===== config.mk =====
export PLATFORM = asap7
export DESIGN_NAME = writeback_stage
export DESIGN_NICKNAME = d
export VERILOG_FILES = /design/src/rtl/writeback_stage.sv
export SDC_FILE = /design/constraint.sdc
export NUM_CORES = 1
export LEC_CHECK = 0
export ABC_AREA = 1
export BUFFER_PORTS_ARGS = -buffer_cell BUFx2_ASAP7_75t_R
export CORE_MARGIN = 1.2
export CORE_UTILIZATION = 48
export CORNER = TC
export DETAILED_ROUTE_END_ITERATION = 16
export PLACE_DENSITY_LB_ADDON = 0.2
export SLEW_MARGIN = 20
export SYNTH_ARGS = -nofsm -noshare
export SYNTH_HDL_FRONTEND = slang
export SYNTH_SLANG_ARGS = --single-unit

===== constraint.sdc =====
# times in ps, capacitances in fF
create_clock -name clk -period 275 [get_ports clk]
set_input_delay 27.5 -clock clk [delete_from_list [all_inputs] [get_ports clk]]
set_output_delay 27.5 -clock clk [all_outputs]
set_load 3 [all_outputs]

===== src/rtl/writeback_stage.sv =====
// Final RV32I pipeline stage: retires instructions, waits for load data,
// aligns/extends it and drives the register-file write port for one cycle.
module writeback_stage #(
  parameter int unsigned XLEN       = 32,
  parameter int unsigned REG_ADDR_W = 5
) (
  input  logic                  clk,
  input  logic                  reset,
  input  logic                  in_valid,
  output logic                  in_ready,
  input  logic [REG_ADDR_W-1:0] in_rd,
  input  logic                  in_reg_write,
  input  logic                  in_is_load,
  input  logic [2:0]            in_funct3,
  input  logic [XLEN-1:0]       in_result,
  input  logic                  load_data_valid,
  input  logic [XLEN-1:0]       load_data,
  output logic [REG_ADDR_W-1:0] register_write,
  output logic [XLEN-1:0]       write_data,
  output logic                  register_write_enable,
  output logic                  retire,
  output logic                  misaligned_fault,
  output logic                  pending_load_valid,
  output logic [REG_ADDR_W-1:0] pending_load_rd
);

  typedef enum logic [1:0] {StIdle, StWaitLoad, StCommit} state_e;

  state_e                r_state, w_state_d;
  logic [REG_ADDR_W-1:0] r_rd, w_rd_d;
  logic                  r_reg_write, w_reg_write_d;
  logic [2:0]            r_funct3, w_funct3_d;
  logic [1:0]            r_addr, w_addr_d;
  logic [REG_ADDR_W-1:0] r_wr_rd, w_wr_rd_d;
  logic [XLEN-1:0]       r_wr_data, w_wr_data_d;
  logic                  r_we, w_we_d;
  logic                  r_retire, w_retire_d;
  logic                  r_fault, w_fault_d;

  logic                  w_accept;
  logic                  w_in_fault;
  logic [7:0]            w_byte;
  logic [15:0]           w_half;
  logic [XLEN-1:0]       w_load_value;

  assign in_ready = (r_state != StWaitLoad);
  assign w_accept = in_valid && in_ready;

  // Illegal funct3 or a misaligned halfword/word access.
  always_comb begin
    w_in_fault = 1'b0;
    case (in_funct3)
      3'b000, 3'b100: w_in_fault = 1'b0;
      3'b001, 3'b101: w_in_fault = in_result[0];
      3'b010:         w_in_fault = |in_result[1:0];
      default:        w_in_fault = 1'b1;
    endcase
    w_in_fault = w_in_fault && in_is_load;
  end

  always_comb begin
    w_byte = load_data[7:0];
    case (r_addr)
      2'd0:    w_byte = load_data[7:0];
      2'd1:    w_byte = load_data[15:8];
      2'd2:    w_byte = load_data[23:16];
      default: w_byte = load_data[31:24];
    endcase
    w_half = r_addr[1] ? load_data[31:16] : load_data[15:0];
    case (r_funct3)
      3'b000:  w_load_value = {{(XLEN-8){w_byte[7]}}, w_byte};
      3'b100:  w_load_value = {{(XLEN-8){1'b0}}, w_byte};
      3'b001:  w_load_value = {{(XLEN-16){w_half[15]}}, w_half};
      3'b101:  w_load_value = {{(XLEN-16){1'b0}}, w_half};
      default: w_load_value = load_data;
    endcase
  end

  always_comb begin
    w_state_d     = r_state;
    w_rd_d        = r_rd;
    w_reg_write_d = r_reg_write;
    w_funct3_d    = r_funct3;
    w_addr_d      = r_addr;
    w_wr_rd_d     = r_wr_rd;
    w_wr_data_d   = r_wr_data;
    w_we_d        = 1'b0;
    w_retire_d    = 1'b0;
    w_fault_d     = 1'b0;
    case (r_state)
      StWaitLoad: begin
        if (load_data_valid) begin
          w_state_d   = StCommit;
          w_we_d      = r_reg_write && (r_rd != '0);
          w_retire_d  = 1'b1;
          w_wr_rd_d   = r_rd;
          w_wr_data_d = w_load_value;
        end
      end
      default: begin
        if (w_accept) begin
          w_rd_d        = in_rd;
          w_reg_write_d = in_reg_write;
          w_funct3_d    = in_funct3;
          w_addr_d      = in_result[1:0];
          if (in_is_load && !w_in_fault) begin
            // Write port keeps its previous values while the load is outstanding.
            w_state_d = StWaitLoad;
          end else begin
            w_state_d   = StCommit;
            w_we_d      = in_reg_write && (in_rd != '0) && !w_in_fault;
            w_retire_d  = 1'b1;
            w_fault_d   = w_in_fault;
            w_wr_rd_d   = in_rd;
            w_wr_data_d = in_result;
          end
        end else begin
          w_state_d = StIdle;
        end
      end
    endcase
  end

  always_ff @(posedge clk) begin
    if (reset) begin
      r_state     <= StIdle;
      r_rd        <= '0;
      r_reg_write <= 1'b0;
      r_funct3    <= '0;
      r_addr      <= '0;
      r_wr_rd     <= '0;
      r_wr_data   <= '0;
      r_we        <= 1'b0;
      r_retire    <= 1'b0;
      r_fault     <= 1'b0;
    end else begin
      r_state     <= w_state_d;
      r_rd        <= w_rd_d;
      r_reg_write <= w_reg_write_d;
      r_funct3    <= w_funct3_d;
      r_addr      <= w_addr_d;
      r_wr_rd     <= w_wr_rd_d;
      r_wr_data   <= w_wr_data_d;
      r_we        <= w_we_d;
      r_retire    <= w_retire_d;
      r_fault     <= w_fault_d;
    end
  end

  assign register_write        = r_wr_rd;
  assign write_data            = r_wr_data;
  assign register_write_enable = r_we;
  assign retire                = r_retire;
  assign misaligned_fault      = r_fault;
  assign pending_load_valid    = (r_state == StWaitLoad) && r_reg_write && (r_rd != '0);
  assign pending_load_rd       = r_rd;

endmodule


### Word-level counts from Yosys, hierarchy flattened

Cells that the tools add are included.

* bits in writable memories: 0
* latch bits: 0
* memories: 0
* ROM bits: 0
* logic and storage cells: 70
* bits of input ports: 78
* register bits after elaboration: 53

* add/subtract/negate cells: 0
* order comparisons: 0
* $mul: 0
* shift-type cells: 0
* reduce and logical (&&, ||, !) cells: 21
* equal/unequal tests: 13
* divide/modulo/power cells: 0
* muxes and demuxes: 24
* bitwise gates (word level): 2

Operators with widths (count)
* $mux W32: 4
* $pmux W32 S4: 1
* $pmux W8 S3: 1
* $mux W5: 4
* $mux W16: 1
* $eq A3 B3 Y1 const B: 4
* $reduce_bool A5 Y1: 2
* $logic_and A1 B1 Y1: 8
* $mux W1: 8
* $mux W2: 4
* $eq A3 B1 Y1 const B: 2
* $logic_not A3 Y1: 2
* $reduce_or A2 Y1: 3
* $eq A2 B1 Y1 const B: 2
* $ne A2 B1 Y1 const B: 2
* $reduce_or A4 Y1: 1
* $eq A3 B2 Y1 const B: 1
* $pmux W1 S3: 1
* $reduce_and A3 Y1: 1
* $eq A2 B2 Y1 const B: 1
* $logic_not A2 Y1: 1
* $ne A2 B2 Y1 const B: 1
* $not A1 Y1: 2
* $reduce_and A2 Y1: 1
* 2 further kinds: 2

### Depth between registers and ports, before layout

Gate-level depths: netlist (run 1).

* depth after elaboration: 9
* mapped depth: 10
* gate-level depth less buffers: 8

### Worst setup path before layout (run 1)

Ideal clock, no wire load.

* path kind: reg-to-reg
* from: register r_state[1]
* to: register r_wr_data[10], in the netlist write_data[10]
* data arrival time: 255.2 ps
* cell stages (with the launch flop): 11
* required time: 254.0 ps
* slack: -1.2 ps
* clock period less this slack: 276.2 ps
* buffers on the path: 3
* cell sequence: DFFHQNx1 > BUFx6f > NAND2x2 > BUFx12f > INVx6 > NAND2x2 > OAI21x1 > NOR2x2 > BUFx12f > NAND2x2 > OAI21x1

* longest elaborated chain between the ends: 4

RTL lines
* from (decl): RTL line 29 `state_e r_state, w_state_d;`
* from (signal assigned): RTL line 126 `r_state <= StIdle;`
* from (signal assigned): RTL line 137 `r_state <= w_state_d;`
* $ne A2 B1 Y1: RTL line 46 `assign in_ready = (r_state != StWaitLoad);`
* $logic_and A1 B1 Y1: RTL line 47 `assign w_accept = in_valid && in_ready;`
* $reduce_bool A2 Y1 (no line)
* $reduce_and A3 Y1 (no line)
* to (signal assigned): RTL line 143 `r_wr_data <= w_wr_data_d;`
* to (decl): RTL line 35 `logic [XLEN-1:0] r_wr_data, w_wr_data_d;`

Parallel ways exist; a longest one is shown, timed or not.
A chain may end at the register's enable or synchronous reset.

### Final worst setup path (run 1)

* from: register r_state[1]
* to: register r_wr_data[1], in the netlist write_data[1]

The elaborated chain is that of the path after synthesis.

==> flow_summary.yaml, run 1 <==
floorplan:
  ios: 125
  die_w_um: 12.9
  start_util_pct: 49.5
  core_um2: 107
  row_count: 38
  die-area_um2: 167
  dieHeight_um: 12.9
clock_tree:
  cts.sinks: 53
  clk_pin_slew_ps: 50
  cts_root_buf: "BUFx2"
  cts_tree: "built"
  htreeDepth: 2
  cts_buffer_depth: 2
  clkLatencyLatePin_ps: 59
  cts_inserted_buffers: 5
yosys:
  synth_comb_area_leader: "compound AO/OA/AOI/OAI gates"
  synthAdderAreaFrac_pct: 0
  syn-cell-area_um2: 53.2
  synthFlopType: "DFFHQNx1"
  synthSimpleGateAreaFrac_pct: 25.6
  synth.distinct_cells: 30
  ys_seq_area_share_pct: 29.0
  synth_compound_area_share_pct: 34.2
  synth.avg_cell_area_um2: 0.118
  synthArstFlopShare_pct: 0
  yosysWarnings: 1
  syn-num-nets: 529
  syn_inst: 451
  ys_seq_elements: 53
  synth_xor_area_share_pct: 0
worst_setup_path:
  endpoint_kind: "flip-flop"
  crit_type: "flip-flop to flip-flop"
  cp_max_fo: 36
  critPathSlowestCell: "DFFHQNx1"
  arrival_ps: 309
  path_cells: "NAND2x2, AND2x4, INVx3, OAI21x1, AND2x4, CKINVDCx8, OAI21x1"
  max_stage_delay_ps: 70
  crit_buf_inv: 2
  rr_worst_depth: 7
  rr_startpoint: "r_state[1]"
  regToRegSetupSlack_ps: 8
  startpoint_type: "flip-flop"
  cp.required_ps: 318
  critPathTopFamily: "simple AND/OR/NAND/NOR gates"
  reg2reg_to: "write_data[1]"
timing:
  fin_skew_ps: 6.10
  fmax_mhz: 3750
  fin_setup_tns_ps: 0
  hold_slack_ps: 3.88
  slew_headroom_pct: 69.8
  finalSetupViolCount: 0
  hold_violations: 0
  drv_slew: 0
  grt_setup_unrepaired: "false"
  tightestPinTransition_ps: 96.7
  min_period_ps: 267
  fin_crit_sh_pct: 97.0
worst_hold_path:
  hold_end: "write_data[17]"
  hp-class: "input port to flip-flop"
  holdPathStages: 4
  hold_path_startpoint: "load_data[17]"
routing:
  wirelength_um: 1300
  wire_per_inst_um: 1.83
  vias: 4448
  drc: 0
  dr.pass1.iters: 6
  first_iter_violations: 78
  viasPerCell: 6.23
  antenna_left: 0
grt:
  gr-usage-m3_pct: 20.5
  grt_pass1_wl_um: 2040
  gr-max-usage-layer: "M3"
  track_usage_pct: 9.47
  grt-ovfl-total: 0
  grt.m4_usage_pct: 3.07
  grt_util_m2_pct: 19.4
  grt_max_degree: 46
  grt_pass1_vias: 4450
place:
  io_buffers: 124
  dpl.cell_count: 643
  hpwl_um: 1020
  gp_congestion: 0.568
final_layout:
  mostFrequentLayoutCell: "BUFx2"
  layout_common_cells: "BUFx2 (189), NAND2x1 (60), INVx1 (58), OAI21x1 (56)"
  finalNetCount: 715
  syn_to_final_growth_pct: 30.6
  diodes: 0
  n_fill_cell: 585
  drive_above_1_share_pct: 44.8
  final_cells: 714
flow_run:
  drv_cap: 0
outcome:
  status: "complete, no violations"
power:
  irDropWorstVdd_v: 0.00437
  total_leakage_power_nw: 60.8
  power.density_mw_per_mm2: 9050
-- logic make-up (layout without fill, tap and decap cells) --
logic type / after synthesis / count (layout)
compound gates: 172 / 172
buf+inv: 90 / 277
flops: 53 / 53
simple gates: 136 / 136
-- cell type report --
cell class                 instances  area [µm²]  share of cell area (%)
inverter                          63        3.18                    4.57
clock buffer                       8       0.948                    1.36
timing repair buffer             206        15.8                    22.8
multi-input combinational        308        31.9                    45.9
sequential                        53        15.5                    22.2
tap                               76        2.22                    3.19
-- power by group --
part / leakage, nW / total [mW] / switching [mW] / internal, mW
Sequential: 11.9 / 0.258 / 0.00815 / 0.250
Clock: 1.19 / 0.135 / 0.0737 / 0.0616
Combinational: 47.6 / 0.235 / 0.134 / 0.101
-- through the flow --
step	utilization [%]	setup WS [ps]	power (mW)	cell area, µm²
2_1_floorplan	-	0.214	0.433	53.2
5_1_grt	64.7	0.106	0.649	69.5
4_1_cts	63.4	0.486	0.627	68.2
3_3_place_gp	58.9	11.1	0.485	63.3
3_5_place_dp	58.9	4.00	0.487	63.3
6_report	64.7	8.19	0.629	69.5
-- registers in the layout (all words and copies together), names as in the netlist --
name                   flops
pending_load_rd            5
write_data                32
r_funct3                   3
retire                     1
r_addr                     2
r_reg_write                1
register_write             5
r_state                    2
register_write_enable      1
misaligned_fault           1
-- per-layer routing --
metal,routed length [µm],part of all wire (%),up-vias
M7,0,0,-
M6,0,0,0
M5,62,4.8,0
M4,114,8.7,69
M3,672,52,236
M2,455,35,2315
M1,-,-,1828
-- cells in the mapped netlist (4+ instances only) --
| cell | instances | area, µm² |
|---|---|---|
| AOI21x1 | 34 | 3.97 |
| AND2x2 | 20 | 1.75 |
| INVx1 | 58 | 2.54 |
| AO21x1 | 53 | 4.64 |
| NOR3x1 | 8 | 1.28 |
| OA21x2 | 27 | 2.76 |
| DFFHQNx1 | 53 | 15.5 |
| BUFx2 | 16 | 1.17 |
| OAI21x1 | 56 | 6.53 |
| AND3x1 | 4 | 0.350 |
| NAND2x1 | 60 | 5.25 |
| BUFx12f | 4 | 1.05 |
| NAND2x2 | 14 | 2.04 |
| NOR2x1 | 23 | 2.01 |
-- worst max-delay path by stage --
stage	from	endpoint	cells after the start
floorplan	r_state[1]	write_data[10]	10
CTS	r_state[1]	write_data[26]	7
global route	r_state[0]	pending_load_valid	5
global placement	r_state[1]	write_data[21]	7
detailed placement	r_state[1]	write_data[13]	7
finish	r_state[1]	write_data[1]	7
-- what timing repair did --
| item | CTS | global route |
|---|---|---|
| hold endpoints to repair | 43 | 11 |
| hold buffers | 47 | 11 |
| cloned | 0 | 0 |
| resized for setup | 8 | 3 |
| setup endpoints to repair | 38 | 37 |
| pin swaps | 1 | 13 |
| setup buffers | 1 | 4 |
-- worst reg2reg max path, stage delays in order (launching register included) --
cell and delay [ps]:
DFFHQNx1 70, NAND2x2 27, AND2x4 27, INVx3 9
OAI21x1 23, AND2x4 30, CKINVDCx8 17, OAI21x1 49
No activity file was read; power rests on OpenSTA's default activity.
==> run 2, diff against run 1 <==
--- a/config.mk
+++ b/config.mk
@@ -6,7 +6,7 @@
 export NUM_CORES = 1
 export LEC_CHECK = 0
 export ABC_AREA = 1
-export BUFFER_PORTS_ARGS = -buffer_cell BUFx2_ASAP7_75t_R
+export BUFFER_PORTS_ARGS = -buffer_cell BUFx4_ASAP7_75t_R
 export CORE_MARGIN = 1.2
 export CORE_UTILIZATION = 48
 export CORNER = TC
==> run 2 against run 1 <==
Compared with the run above: the flow now finishes with violations (setup timing); worst hold slack worse by 3.2 ps; critical path depth unchanged; utilization up 1.9 points; flip-flop and latch count stayed put; sequential share of layout area decreased by 0.62 points; critical path type unchanged; highest routed layer unchanged.
==> flow_summary.yaml, run 2 (same netlist as run 1, synthesis figures left out) <==
worst_setup_path:
  rr_worst_depth: 7
  endpoint_kind: "flip-flop"
  cp_max_fo: 36
  arrival_ps: 326
  crit_type: "flip-flop to flip-flop"
  regToRegSetupSlack_ps: -4
  rr_startpoint: "r_state[1]"
  reg2reg_to: "write_data[31]"
  cp.required_ps: 322
  startpoint_type: "flip-flop"
final_layout:
  diodes: 0
  mostFrequentLayoutCell: "BUFx4"
  post-route-util_pct: 66.6
  seqCellArea_um2: 15.5
  final_cells: 698
  drive_above_1_share_pct: 43.4
  largest_register_ff_count: 32
  finalNetCount: 699
  n_fill_cell: 562
  layout_common_cells: "BUFx4 (124), NAND2x1 (60), INVx1 (58), OAI21x1 (56), AO21x1 (53)"
  multi_input_area_um2: 31.8
  syn_to_final_growth_pct: 34.5
grt:
  grt_pass1_wl_um: 2010
  grt_max_degree: 37
  grt_pass1_vias: 4266
  track_usage_pct: 9.35
  grt-ovfl-total: 0
routing:
  antenna_left: 0
  vias: 4392
  dr.pass1.iters: 4
  drc: 0
  wirelength_um: 1290
  viasPerCell: 6.29
  first_iter_violations: 83
  wire_per_inst_um: 1.84
timing:
  min_period_ps: 279
  fmax_mhz: 3590
  setup_slack_ps: -3.64
  drv_slew: 0
  fin_skew_ps: 6.62
  grt_setup_unrepaired: "false"
  finalSetupViolCount: 15
  tightestPinTransition_ps: 120
  fin_crit_sh_pct: 101
  slew_headroom_pct: 62.6
  hold_violations: 0
worst_hold_path:
  hp-class: "input port to flip-flop"
  hold_path_startpoint: "in_result[15]"
  holdPathStages: 4
  hold_end: "write_data[15]"
place:
  io_buffers: 124
  gp_congestion: 0.581
  dpl.cell_count: 643
  hpwl_um: 1030
  pre_cts_slack_ps: 4.42
floorplan:
  die_w_um: 12.9
  start_util_pct: 49.5
  ios: 125
  dieHeight_um: 12.9
  core_um2: 107
  die-area_um2: 167
  row_count: 38
flow_run:
  drv_cap: 0
clock_tree:
  cts.sinks: 53
  cts_tree: "built"
  cts_root_buf: "BUFx2"
  clk_pin_slew_ps: 52
  clkLatencyLatePin_ps: 63
  cts_inserted_buffers: 5
  htreeDepth: 2
  cts_buffer_depth: 2
outcome:
  status: "complete, but fails checks"
  violations: "setup timing"
power:
  total_leakage_power_nw: 66.8
  irDropWorstVdd_v: 0.00365
  power.density_mw_per_mm2: 8880
==> run 2: through the flow <==
stage / area (µm²) / hold WS, ps / total power, mW / setup TNS [ps]
2_1_floorplan: 53.2 / 22.2 / 0.433 / 0
3_3_place_gp: 67.0 / 52.2 / 0.505 / 0
3_5_place_dp: 67.0 / 52.1 / 0.507 / 0
4_1_cts: 69.5 / 0.198 / 0.624 / 0
5_1_grt: 71.6 / 0.0379 / 0.655 / 0
6_report: 71.6 / 0.683 / 0.635 / -36.6
==> run 2: repair_timing <==
action                     CTS  global route
hold buffers                20            20
setup buffers                1             6
gates resized for setup      7             2
setup endpoints to repair   34            25
hold endpoints to repair    18            20
pin swaps                    1             2
==> run 2: layer usage <==
layer / up-vias / track usage [%] / wire length (µm)
M1: 1796 / - / -
M2: 2273 / 20.7 / 472
M3: 258 / 18.8 / 626
M4: 65 / 3.07 / 120
M5: 0 / 2.96 / 67
M6: 0 / 0 / 0
M7: - / 0 / 0
==> run 2: worst max path at each step <==
stage	start	depth (start not counted)	to
2_1_floorplan	r_state[1]	10	write_data[10]
3_3_place_gp	r_state[1]	7	write_data[21]
3_5_place_dp	r_state[1]	7	write_data[15]
4_1_cts	r_addr[1]	7	write_data[16]
5_1_grt	r_state[0]	10	write_data[19]
6_report	r_state[1]	7	write_data[31]
==> run 2: final cells by class <==
cell class | instances | share of cell area, %
sequential | 53 | 21.6
inverter | 63 | 4.16
clock buffer | 7 | 0.957
multi-input combinational | 308 | 44.4
clock inverter | 1 | 0.143
timing repair buffer | 190 | 25.6
tap | 76 | 3.10
==> run 2: power by group <==
part           internal [mW]  switching [mW]
clock                 0.0429          0.0781
combinational          0.123           0.134
sequential             0.250         0.00792
==> run 2: worst max-delay path, cell delays in order, from the launching register on <==
cell and delay (ps):
DFFHQNx1 71, NAND2x2 22, AND2x4 32, INVx3 10, OAI21x1 23, AND2x4 30, INVx6 17, OAI21x1 28
==> run 3, diff against run 2 <==
--- a/config.mk
+++ b/config.mk
@@ -7,8 +7,9 @@
 export LEC_CHECK = 0
 export ABC_AREA = 1
 export BUFFER_PORTS_ARGS = -buffer_cell BUFx4_ASAP7_75t_R
+export CAP_MARGIN = 20
 export CORE_MARGIN = 1.2
-export CORE_UTILIZATION = 48
+export CORE_UTILIZATION = 53
 export CORNER = TC
 export DETAILED_ROUTE_END_ITERATION = 16
 export PLACE_DENSITY_LB_ADDON = 0.2
==> constraint.sdc (replaced) <==
# times in ps, capacitances in fF
create_clock -name clk -period 300 [get_ports clk]
set_input_delay 30 -clock clk [delete_from_list [all_inputs] [get_ports clk]]
set_output_delay 30 -clock clk [all_outputs]
set_load 3 [all_outputs]
==> run 3 against run 2 <==
Compared with the run above: the run now ends clean; clock power fell by 14%; utilization up 6.4 points; combinational power shrank 12%; count of clock-buffer cells in the layout is 2 lower; die area is 7.7% lower; critical path type unchanged; largest cell class unchanged; largest power group unchanged; highest routed layer unchanged.
==> flow_summary.yaml, run 3 (same netlist as run 1, synthesis figures left out) <==
outcome:
  status: "complete, no violations"
power:
  p_int_mw: 0.359
  power.density_mw_per_mm2: 8020
  clockPowerShare_pct: 18.4
  p_seq_share_pct: 42.0
  combPwrFrac_pct: 39.6
  irDropWorstVdd_v: 0.00330
  p_switching_mw: 0.207
  swShare_pct: 36.5
  total_leakage_power_nw: 64.6
worst_setup_path:
  endpoint_kind: "flip-flop"
  cp.required_ps: 346
  max_stage_delay_ps: 73
  critPathSlowestCell: "DFFHQNx1"
  crit_type: "flip-flop to flip-flop"
  startpoint_type: "flip-flop"
  cp_max_fo: 36
  path_cells: "NAND2x2, AND2x4, INVx3, OAI21x1, AND2x4, INVx5, OAI21x1"
  arrival_ps: 340
floorplan:
  ios: 125
  dieHeight_um: 12.4
  core_um2: 96.6
  die-area_um2: 154
  row_count: 36
  start_util_pct: 55.1
  die_w_um: 12.4
final_layout:
  layout_common_cells: "BUFx4 (124), NAND2x1 (59), INVx1 (58), OAI21x1 (56)"
  post-route-util_pct: 72.9
  drive_above_1_share_pct: 42.2
  final_cells: 681
  mostFrequentLayoutCell: "BUFx4"
  diodes: 0
  largest_register_ff_count: 32
  finalNetCount: 686
  syn_to_final_growth_pct: 32.4
timing:
  min_period_ps: 294
  fin_skew_ps: 7.92
  finalSetupViolCount: 0
  fmax_mhz: 3400
  drv_slew: 0
  hold_violations: 0
  tightestPinTransition_ps: 120
  slew_headroom_pct: 62.5
  fin_crit_sh_pct: 98.1
grt:
  grt-ovfl-total: 0
  gr-usage-m3_pct: 20.0
  grt_pass1_vias: 4250
  grt_util_m2_pct: 21.4
  grt.m4_usage_pct: 3.04
  gr-max-usage-layer: "M2"
  grt_pass1_wl_um: 1960
  grt_max_degree: 37
  track_usage_pct: 9.83
clock_tree:
  clkLatencyLatePin_ps: 63
  cts_buffer_depth: 2
  htreeDepth: 2
  cts_tree: "built"
  cts_inserted_buffers: 5
  clk_pin_slew_ps: 59
  cts.sinks: 53
  cts_root_buf: "BUFx2"
place:
  gp_congestion: 0.577
  hpwl_um: 960
  dpl.cell_count: 634
  io_buffers: 124
routing:
  wirelength_um: 1250
  drc: 0
  viasPerCell: 6.48
  wire_per_inst_um: 1.84
  vias: 4410
  dr.pass1.iters: 4
  first_iter_violations: 57
  antenna_left: 0
worst_hold_path:
  hp-class: "input port to flip-flop"
flow_run:
  drv_cap: 0
-- run 3: final timing paths --
path | from | endpoint | slack (ps) | depth (start not counted)
max | r_state[1] | write_data[2] | 6 | 7
min | in_result[20] | write_data[20] | 2 | 4
max reg2reg | r_state[1] | write_data[2] | 6 | 7
min reg2reg | register_write[1] | register_write[1] | 66 | 3
-- run 3: power groups by stage --
stage | Clock, mW | Sequential [mW] | Combinational [mW]
after floorplan | 0 | 0.244 | 0.152
after global placement | 0 | 0.247 | 0.213
after detailed placement | 0 | 0.247 | 0.214
after CTS | 0.107 | 0.237 | 0.220
after global routing | 0.112 | 0.238 | 0.234
final | 0.104 | 0.237 | 0.224
-- run 3: worst max-delay path, delay by kind of cell, from the launching register on --
kind / cells / cell delay, ps
AOI/OAI and AO/OA: 2 / 58
buffers and inverters: 2 / 33
DFF: 1 / 73
and+or+nand+nor: 3 / 85
-- run 3: metal layers --
layer | up-vias | wire [µm]
M2 | 2270 | 431
M4 | 80 | 131
M1 | 1770 | -
M6 | 0 | 0
M5 | 0 | 77
M3 | 290 | 612
M7 | - | 0
-- run 3: cell type report --
| type | instances | area, µm² |
|---|---|---|
| repair buffers | 177 | 16.9 |
| multi-input cells | 308 | 31.9 |
| clock buffers | 5 | 0.365 |
| clock inverters | 3 | 0.758 |
| fillers | 524 | 26.1 |
| well taps | 72 | 2.10 |
| flip-flops and latches | 53 | 15.5 |
| inverters | 63 | 2.96 |
-- run 3: repair_timing --
action	CTS	global route
resized for setup	0	1
hold buffers	24	12
endpoints found under the hold margin	23	12
endpoints found under the setup margin	0	29
setup buffers	0	3
-- run 3: through the flow --
stage	worst slack [ps]	power [mW]	setup TNS, ps	hold slack (ps)	instance area (µm²)
2_1_floorplan	23.8	0.397	0	24.7	53.2
3_3_place_gp	22.0	0.459	0	53.8	66.3
3_5_place_dp	17.6	0.461	0	54.3	66.3
4_1_cts	2.72	0.564	0	0.0190	69.2
5_1_grt	-0.577	0.584	-0.922	0.169	70.5
6_report	5.76	0.565	0	2.22	70.5
